===== src/rtl/ram_frame_tx.sv =====
// Frame serializer: streams len bytes from the frame RAM onto o_tx, MSB-first, no gaps.
// Define MANCHESTER_EN for IEEE 802.3 Manchester line coding; NRZ otherwise.
module ram_frame_tx #(
  parameter int ADDR_WIDTH   = 7,
  parameter int CLKS_PER_BIT = 16
) (
  input  logic                  clk,
  input  logic                  rst_n,
  input  logic                  i_start,
  input  logic [ADDR_WIDTH:0]   i_len,
  output logic [ADDR_WIDTH-1:0] o_r_addr,
  input  logic [7:0]            i_r_byte,
  output logic                  o_tx,
  output logic                  o_busy,
  output logic                  o_done
);

  localparam int CW = (CLKS_PER_BIT > 1) ? $clog2(CLKS_PER_BIT) : 1;
  localparam logic [CW-1:0]       LAST_CLK = CW'(CLKS_PER_BIT - 1);
  localparam logic [CW-1:0]       HALF_CLK = CW'(CLKS_PER_BIT / 2);
  localparam logic [ADDR_WIDTH:0] MAX_LEN  = {1'b1, {ADDR_WIDTH{1'b0}}};

  typedef enum logic [1:0] {IDLE, FETCH, LOAD, SHIFT} state_t;

  state_t                state_reg, state_next;
  logic [ADDR_WIDTH-1:0] addr_reg, addr_next;
  logic [ADDR_WIDTH:0]   len_reg, len_next;
  logic [ADDR_WIDTH:0]   byte_cnt_reg, byte_cnt_next;
  logic [2:0]            bit_cnt_reg, bit_cnt_next;
  logic [CW-1:0]         clk_cnt_reg, clk_cnt_next;
  logic [7:0]            shift_reg, shift_next;
  logic                  tx_reg, tx_next;
  logic                  busy_reg, busy_next;
  logic                  done_reg, done_next;
  logic                  line_bit;

  always_ff @(posedge clk or negedge rst_n) begin
    if (!rst_n) begin
      state_reg    <= IDLE;
      addr_reg     <= '0;
      len_reg      <= '0;
      byte_cnt_reg <= '0;
      bit_cnt_reg  <= '0;
      clk_cnt_reg  <= '0;
      shift_reg    <= '0;
      tx_reg       <= 1'b0;
      busy_reg     <= 1'b0;
      done_reg     <= 1'b0;
    end else begin
      state_reg    <= state_next;
      addr_reg     <= addr_next;
      len_reg      <= len_next;
      byte_cnt_reg <= byte_cnt_next;
      bit_cnt_reg  <= bit_cnt_next;
      clk_cnt_reg  <= clk_cnt_next;
      shift_reg    <= shift_next;
      tx_reg       <= tx_next;
      busy_reg     <= busy_next;
      done_reg     <= done_next;
    end
  end

  always_comb begin
    state_next    = state_reg;
    addr_next     = addr_reg;
    len_next      = len_reg;
    byte_cnt_next = byte_cnt_reg;
    bit_cnt_next  = bit_cnt_reg;
    clk_cnt_next  = clk_cnt_reg;
    shift_next    = shift_reg;
    busy_next     = busy_reg;
    done_next     = 1'b0;
    tx_next       = 1'b0;
    line_bit      = 1'b0;

    case (state_reg)
      IDLE: begin
        if (i_start) begin
          if (i_len == '0) begin
            done_next = 1'b1;
          end else begin
            len_next   = (i_len > MAX_LEN) ? MAX_LEN : i_len;
            addr_next  = '0;
            busy_next  = 1'b1;
            state_next = FETCH;
          end
        end
      end
      FETCH: state_next = LOAD;
      LOAD: begin
        shift_next    = i_r_byte;
        addr_next     = addr_reg + 1'b1;
        byte_cnt_next = {{ADDR_WIDTH{1'b0}}, 1'b1};
        bit_cnt_next  = '0;
        clk_cnt_next  = '0;
        state_next    = SHIFT;
      end
      SHIFT: begin
        if (clk_cnt_reg == LAST_CLK) begin
          clk_cnt_next = '0;
          if (bit_cnt_reg == 3'd7) begin
            bit_cnt_next = '0;
            // Next byte was addressed a whole byte time ago, so i_r_byte is settled.
            if (byte_cnt_reg < len_reg) begin
              shift_next    = i_r_byte;
              addr_next     = addr_reg + 1'b1;
              byte_cnt_next = byte_cnt_reg + 1'b1;
            end else begin
              shift_next = '0;
              busy_next  = 1'b0;
              done_next  = 1'b1;
              state_next = IDLE;
            end
          end else begin
            shift_next   = {shift_reg[6:0], 1'b0};
            bit_cnt_next = bit_cnt_reg + 3'd1;
          end
        end else begin
          clk_cnt_next = clk_cnt_reg + 1'b1;
        end
      end
      default: state_next = IDLE;
    endcase

    // Line level is registered from the next-state values so o_tx is glitch-free.
`ifdef MANCHESTER_EN
    line_bit = shift_next[7] ^ (clk_cnt_next < HALF_CLK);
`else
    line_bit = shift_next[7];
`endif
    if (state_next == SHIFT)
      tx_next = line_bit;
  end

  assign o_r_addr = addr_reg;
  assign o_tx     = tx_reg;
  assign o_busy   = busy_reg;
  assign o_done   = done_reg;

endmodule


===== config.mk =====
export PLATFORM = ihp-sg13g2
export DESIGN_NAME = ram_frame_tx
export DESIGN_NICKNAME = d
export VERILOG_FILES = /design/src/rtl/ram_frame_tx.sv
export SDC_FILE = /design/constraint.sdc
export NUM_CORES = 1
export LEC_CHECK = 0
export ABC_AREA = 1
export BUFFER_PORTS_ARGS = -buffer_cell sg13g2_buf_2
export CAP_MARGIN = 25
export CORE_MARGIN = 18
export CORE_UTILIZATION = 35
export CTS_BUF_LIST = sg13g2_buf_8
export DETAILED_ROUTE_END_ITERATION = 16
export PLACE_DENSITY_LB_ADDON = 0.08
export SYNTH_ARGS = -nofsm -noshare
export SYNTH_HDL_FRONTEND = slang
export SYNTH_SLANG_ARGS = --single-unit
export TNS_END_PERCENT = 20

===== constraint.sdc =====
create_clock -name clk -period 2.16 [get_ports clk]
set_input_delay 0.432 -clock clk [delete_from_list [all_inputs] [get_ports clk]]
set_output_delay 0.432 -clock clk [all_outputs]
set_load 0.02 [all_outputs]

==> results.txt, run 1 <==
At the end of the flow, the number of nets in the layout was around 370. The floorplan step defined a core boundary enclosing around 12,000 um^2. The CTS tree is built. The floorplan step set the die width to 146 um. The half-perimeter wire length after detailed placement came out at around 5600 um.

The initial core utilization came out at between 30 and 40%. The run finished with clean final reports. Between clock sinks in the finished design, the worst skew comes to between 0.004 and 0.005 ns. The final cycle utilization of the critical path came out at between 60% and 70%. The transition time at the pin with the least slew margin is 0.243 ns. The startpoint of the most critical register-to-register path is len_reg[3]. Pin placement for this block handled 29 I/O pins. The global-route wire length before repair came out at 12,500 um.

In this run the tightest slew margin relative to its limit is about nine tenths. The vertical die dimension came out at 146 um. The clock insertion delay at the later pin of the skew report came out at about 0.18 ns. The max-slew violation count is 0. Clock-pin slew was measured on the worst setup and hold paths at around 0.03 ns. The number of hold violations in the final report is 0. The tightest min-delay check is of the reg2reg type. After detailed routing, the average wire length per cell comes to 21.3 um. The number of vias per cell is roughly 5.5. The final estimated routing congestion in global placement is around 0.48. The number of routed nets with antenna violations came out at 0. After synthesis, the netlist uses 24 different library cells. The endpoint identified for the worst register-to-register timing path is o_r_addr[5].

In this run the worst setup path begins at len_reg[3]. The total power draw is between 1.5 and 2 mW. The data arrival time of the critical path is roughly 1.5 ns. The count of warnings emitted by yosys came out at 1. The worst setup path is of the reg2reg kind. The via count of the first global-routing pass came out at 2,127.

The deepest clock path buffer count is 2. The synthesized flop and latch total came out at 43. The die area came out at about 21,000 um^2. Across all layers, the routed design uses roughly 2,000 vias.

The number of hold buffers added after CTS was 0. Synthesis produced a netlist whose cell count is roughly 300. IR analysis of the VDD net gives a maximum drop of around 5000 uV.

The number of core rows came out at 28. Entering global routing, the biggest net connects 9 pins. STA classifies the critical path startpoint as a register. The highest clock rate is about 680 MHz. The worst path in the final design needs a cycle of 1.48 ns, including I/O delays and setup. Across the placement rows, the number of tap cells is 0. Setup repair after global routing left no endpoint under its margin. The number of input and output port buffers inserted came out at 28. The worst-case register-to-register setup slack is 0.68 ns.

The total of endpoints with negative setup slack in the final report came out at 0. The area growth from synthesis to final layout is 13.4%. The first-pass iteration count of the detailed router is 4. The number of max-fanout violations in the final report came to 0.

Global routing used 5.26% of the available tracks. The post-cts repair resize count is 0. For this run the aggregate overflow at the end of global routing stands at 0. The maximum fanout encountered on the critical timing path came out at 8. Once the clock tree was built, the setup fixing pass inserted 0 buffers. The number of antenna violations at the first check in global routing came out at 0. The sum of negative setup slack came out at 0 ns. The register area share after synthesis came out at 50.0%. When the netlist entered floorplanning its net count stood at approximately 320.

The post-synth design cell area came out at 4210 um^2. The nature of the critical path endpoint is a register. The average instance area after synthesis is around 14 um^2. The filler cells instantiated in the layout total between 700 and 800.

STA puts the critical path data required time at between 2 and 2.5 ns. Wires add up to approximately 7500 um. The first-iteration detailed-routing DRC count is between 60 and 70.

The cell sitting at the root of the clock tree is a sg13g2_buf_8. The leakage power came out at ~440 nW. Dividing total power by cell area gives a power density of ~340 nW/um^2. In the routed design, unresolved DRC markers number 0.

The area occupied by registers is between 2000 and 2500 um^2. The TritonCTS buffer count is 9. The antenna diode count came out at 0. The clock tree synthesis step divided the H-tree into 3 levels.

The number of cells traversed by the worst register-to-register path came out at 14. The clock drives 43 sinks. The max-capacitance violation count came out at 0.

The critical path endpoint is o_r_addr[5]. Summing all multi-input logic gate instances after layout gives between 1500 and 2000 um^2. The fraction of final layout cells with drive strength greater than 1 came out at approximately 15%.
==> synthesized netlist by cell type <==
master            n  area (um^2)
sg13g2_a22oi_1    4         43.4
sg13g2_nor2_1    17          123
sg13g2_nand2_2    5         54.4
sg13g2_nand3_1   38          345
sg13g2_nor3_1     1         9.07
sg13g2_nor2b_1    5         45.4
sg13g2_a21oi_1   21          191
sg13g2_inv_4      3         32.7
sg13g2_inv_2      4         29.0
sg13g2_nand2_1   78          566
sg13g2_nor2_2     5         54.4
sg13g2_o21ai_1   18          163
sg13g2_nand2b_1   4         36.3
sg13g2_dfrbpq_1  43         2110
sg13g2_or2_1      1         9.07
sg13g2_buf_4      2         29.0
sg13g2_buf_8      2         47.2
sg13g2_xnor2_1    4         58.1
sg13g2_a21o_1     1         12.7
sg13g2_inv_1     36          196
sg13g2_nor3_2     1         16.3
sg13g2_nor4_1     2         21.8
sg13g2_xor2_1     1         14.5
sg13g2_and2_1     1         9.07
==> area by class of cell <==
class	instances	area share [%]
Timing Repair Buffer	48	8.36
Inverter	43	5.40
Clock buffer	9	4.45
Multi-Input combinational cell	207	37.1
Sequential cell	43	44.1
Clock inverter	5	0.570
==> cell families (layout without fill, tap and decap cells) <==
logic type,count (synthesis),in the layout,synth area share [%]
simple gates,158,158,30.6
buf+inv,47,105,7.92
compound gates,44,44,9.73
flops,43,43,50.0
xor+xnor,5,5,1.72
==> per-layer routing <==
metal   GRT usage (%)  vias to the layer above  wire length (um)
Metal1              -                     1101                 -
Metal2           11.8                      855              3610
Metal3           9.48                       10              3880
Metal4              0                        0                56
Metal5              0                        -                 0
==> how the worst min path moves through the flow <==
stage,startpoint,endpoint,slack [ns],depth (start not counted)
4_1_cts,clk_cnt_reg[3],clk_cnt_reg[3],0.29,2
5_1_grt,clk_cnt_reg[3],clk_cnt_reg[3],0.30,2
2_1_floorplan,clk_cnt_reg[3],clk_cnt_reg[3],0.27,2
3_3_place_gp,clk_cnt_reg[3],clk_cnt_reg[3],0.29,2
6_report,clk_cnt_reg[3],clk_cnt_reg[3],0.29,2
3_5_place_dp,clk_cnt_reg[3],clk_cnt_reg[3],0.28,2
==> power by group <==
part	switching (mW)	total [mW]	internal, mW
registers	0.00441	1.06	1.05
logic	0.0271	0.0476	0.0204
clock network	0.219	0.532	0.313
total	0.250	1.64	1.39
==> stage by stage <==
step / cell area, um^2 / hold WS (ns) / util [%] / worst slack (ns) / instances
2_1_floorplan: 4210 / 0.267 / - / 0.946 / 297
3_3_place_gp: 4540 / 0.286 / 39.2 / 0.629 / 341
3_5_place_dp: 4540 / 0.281 / 39.2 / 0.614 / 341
4_1_cts: 4780 / 0.290 / 41.2 / 0.647 / 355
5_1_grt: 4780 / 0.297 / 41.2 / 0.467 / 355
6_report: 4780 / 0.289 / 41.2 / 0.680 / 355
==> placed cells by master, fill, tap and decap left out, drive strengths merged <==
| cell type | netlist | final |
|---|---|---|
| inv | 43 | 48 |
| nand2b | 4 | 4 |
| nor3 | 2 | 2 |
| dfrbpq | 43 | 43 |
| or2 | 1 | 1 |
| buf | 4 | 57 |
| a21o | 1 | 1 |
| nand2 | 83 | 83 |
| a22oi | 4 | 4 |
| nor2 | 22 | 22 |
| and2 | 1 | 1 |
| nand3 | 38 | 38 |
| xor2 | 1 | 1 |
| nor2b | 5 | 5 |
| xnor2 | 4 | 4 |
| nor4 | 2 | 2 |
| o21ai | 18 | 18 |
| a21oi | 21 | 21 |
==> worst max-delay path, cell delays in order (launching register included) <==
cell             delay [ns]
sg13g2_dfrbpq_1        0.18
sg13g2_inv_1           0.05
sg13g2_nor2_1          0.08
sg13g2_nor2_1          0.05
sg13g2_nor2_1          0.06
sg13g2_nand2_1         0.06
sg13g2_nand2_1         0.04
sg13g2_nand2_1         0.06
sg13g2_nand2_2         0.04
sg13g2_buf_1           0.15
sg13g2_nand2_1         0.15
sg13g2_nand2_1         0.06
sg13g2_nand2_1         0.10
sg13g2_buf_1           0.17
sg13g2_o21ai_1         0.11
(Power assumes the default switching activity.)
==> inputs of run 2 (changes only) <==
- clock period: 2.16 -> 1.37 ns (I/O delays scaled with it)
==> run 2 against run 1 <==
  * Wire length rose by 0.16%
  * Register-to-register slack worse by 0.53 ns
  * Fmax rose by 22%
  * First-iteration DRC count up 37%
  * Total power rose by 57%
  * Via count down 0.76%
  * Sequential share of layout area down 0.51 points
  * Sequential cell count did not move
  * Global-route usage unchanged
  * Design area up 1.2%
  * Clock-buffer cell count stayed put
  * Worst hold slack got worse by 0.019 ns
  * Largest power group unchanged
==> results.txt, run 2 (synthesis results as in run 1) <==
The flow ran to the end, and the final reports show no timing, DRC or antenna violations. The leakage power is roughly 440 nW. The number of core rows is 28. The largest stage delay on the critical path came out at around 0.20 ns.

The x dimension of the die came out at about 150 um. The antenna diode count is 0. The detail route stage leaves a number of antenna-violating nets equal to 0. Measured against its own limit, the worst slew margin works out to between 90 and 100%. The count of filler cells inserted in the layout is ~750.

Between clock sinks in the finished design, the worst skew comes to around 0.0036 ns. The H-tree was split into 3 levels. The number of setup buffers added after CTS came out at 0. The via count of the first global-routing pass is between 2,000 and 2,500. The half-perimeter wire length after detailed placement came out at 5720 um. The post-cts repair resize count came out at 0. The maximum fanout encountered on the critical timing path is 8. The overall routing resource usage is under 10%.

After layout, the worst setup slack is around 0.15 ns. The library cells used most frequently in the layout, excluding fill and tap cells, are 78 x sg13g2_nand2_1, 43 x sg13g2_dfrbpq_1, 41 x sg13g2_inv_1, 38 x sg13g2_nand3_1, 31 x sg13g2_buf_2. The number of max-fanout violations in the final report came out at 0. The die covers between 20,000 and 25,000 um^2. TritonCTS built the clock tree. The final period demand of the worst path came out at about 1.2 ns. The startpoint of the most critical register-to-register path is clk_cnt_reg[0]. Compared with the post-synthesis result, the final layout area differs by 14.7%. The worst hold path begins at i_r_byte[0].

The number of vias per cell is approximately 5.4. Of the available clock period, the critical path in the final layout requires 88.8%. The root buffer cell chosen for the clock tree is sg13g2_buf_8. The detailed router placed roughly 2,000 vias in this run. Walking the worst path, the cells encountered are inv_4 -> nor3_2 -> inv_2 -> nor2_2 -> nand2_2 -> nor2_2 -> nand3_1 -> nand2_2 -> buf_8 -> nand3_1 -> nand2_1.

The most common cell after layout, fill and taps aside is sg13g2_nand2_1. Among all stages on the critical path, the largest delay is contributed by sg13g2_dfrbpq_1. The core outline area is ~12,000 um^2.

The number of remaining DRC errors is 0. For this design, the sink count on the clock tree is 43. The final-stage net count came out at approximately 380. The initial core utilization is between 30% and 40%. Timing would allow up to just over 800 MHz.

The area occupied by registers is between 2000 and 2500 um^2. Data on the critical path is required at its endpoint by about 1.4 ns. The multi-input combinational cell area is between 1500 and 2000 um^2.

The final estimated routing congestion in global placement is about 0.48. The clock input transition at the sequential cells of the worst setup and hold paths is around 0.030 ns. The worst path buffer plus inverter count is 3. The post-placement worst setup slack came out at between 0.1 and 0.15 ns.

The power density relative to cell area is 533 nW/um^2. The global-route wire length before repair came out at about 13,000 um. The routed wire length is about 7600 um. At the later pin of the worst-skew pair, clock insertion delay measures between 0.15 and 0.2 ns. The type of the setup path with the least slack is reg2reg.

The vertical die dimension came out at approximately 150 um. In this run the tool buffered the top-level ports with 28 buffer cells. The total I/O pin count came out at 29. The worst setup path is captured at a register. The TritonCTS buffer count came out at 9.

The maximum ir drop on the vdd rail is 5060 uV. In this design, the largest share of critical-path delay is due to simple AND/OR/NAND/NOR gates. Tracing the worst setup path back leads to its startpoint at clk_cnt_reg[0].

The largest net degree at the start of global routing came out at 9. The number of hold buffers added after CTS was 0. The overall overflow remaining after global route came out at 0.

The number of hold violations in the final report is 0. Setup repair after global routing could not meet its margin everywhere. Data arrives at the worst endpoint at 1.27 ns. Before antenna repair, the detailed router went through 4 iterations. In this run the worst hold path is classified as in2reg. The first-iteration detailed-routing DRC count is 85. The deepest clock path buffer count is 2. Dividing the detail-routed wire length by the instance count gives approximately 21 um. The total of endpoints with negative setup slack in the final report came out at 0. The max-capacitance violation count came out at 0. The number of antenna violations at the first check in global routing is 0. The fraction of final layout cells with drive strength greater than 1 came out at 16.7%. The worst setup path is launched from a register. The transition time at the pin with the least slew margin is between 0.2 and 0.25 ns. The number of tap cells added at floorplan came out at 0. The max-slew violation count came out at 0. Total power for the finished layout comes to around 2.6 mW.
## run 2: cell count changes in the layout (fill, tap and decap cells not counted), sizes merged
cell / delta
buf: +4
## run 2: through the flow
stage | util [%] | std cells | instance area, um^2 | setup TNS (ns) | hold WS (ns)
global placement | 39.6 | 345 | 4580 | 0 | 0.284
finish | 41.7 | 359 | 4830 | 0 | 0.270
floorplan | - | 297 | 4210 | 0 | 0.267
detailed placement | 39.6 | 345 | 4580 | 0 | 0.280
global route | 41.7 | 359 | 4830 | -0.0100 | 0.259
CTS | 41.6 | 359 | 4820 | 0 | 0.262
## run 2: where the power goes
group | switching [mW] | internal, mW
Sequential | 0.00654 | 1.66
Clock | 0.338 | 0.494
Combinational | 0.0430 | 0.0323
Total | 0.387 | 2.19
## run 2: final timing paths
| path | endpoint | slack [ns] | cells after the start |
|---|---|---|---|
| worst max-delay path | byte_cnt_reg[3] | 0.15 | 11 |
| worst max register to register | byte_cnt_reg[3] | 0.15 | 11 |
| worst min-delay path | shift_reg[0] | 0.27 | 3 |
| min in group asynchronous | shift_reg[3] | 0.36 | 1 |
| worst min register to register | clk_cnt_reg[3] | 0.29 | 2 |
| max in group asynchronous | byte_cnt_reg[7] | 0.68 | 2 |
## run 2: worst register-to-register path, stage by stage (launching register included)
cell and delay [ns]:
sg13g2_dfrbpq_1 0.20, sg13g2_inv_4 0.04, sg13g2_nor3_2 0.12, sg13g2_inv_2 0.05, sg13g2_nor2_2 0.09, sg13g2_nand2_2 0.07
sg13g2_nor2_2 0.08, sg13g2_nand3_1 0.12, sg13g2_nand2_2 0.11, sg13g2_buf_8 0.11, sg13g2_nand3_1 0.08, sg13g2_nand2_1 0.04
## run 2: cell type report
| cell class | count | area share, % |
|---|---|---|
| Multi-Input combinational cell | 207 | 36.8 |
| Clock inverter | 5 | 0.563 |
| Sequential cell | 43 | 43.6 |
| Clock buffer | 9 | 4.39 |
| Inverter | 43 | 5.33 |
| Timing Repair Buffer | 52 | 9.31 |
## run 2: layer usage
metal | vias to the layer above | routed length, um | share of wire (%) | global-route usage (%)
Metal5 | - | 18 | 0.24 | 0
Metal3 | 26 | 3780 | 50 | 9.36
Metal4 | 8 | 74 | 0.98 | 0
Metal1 | 1110 | - | - | -
Metal2 | 807 | 3680 | 49 | 12.0
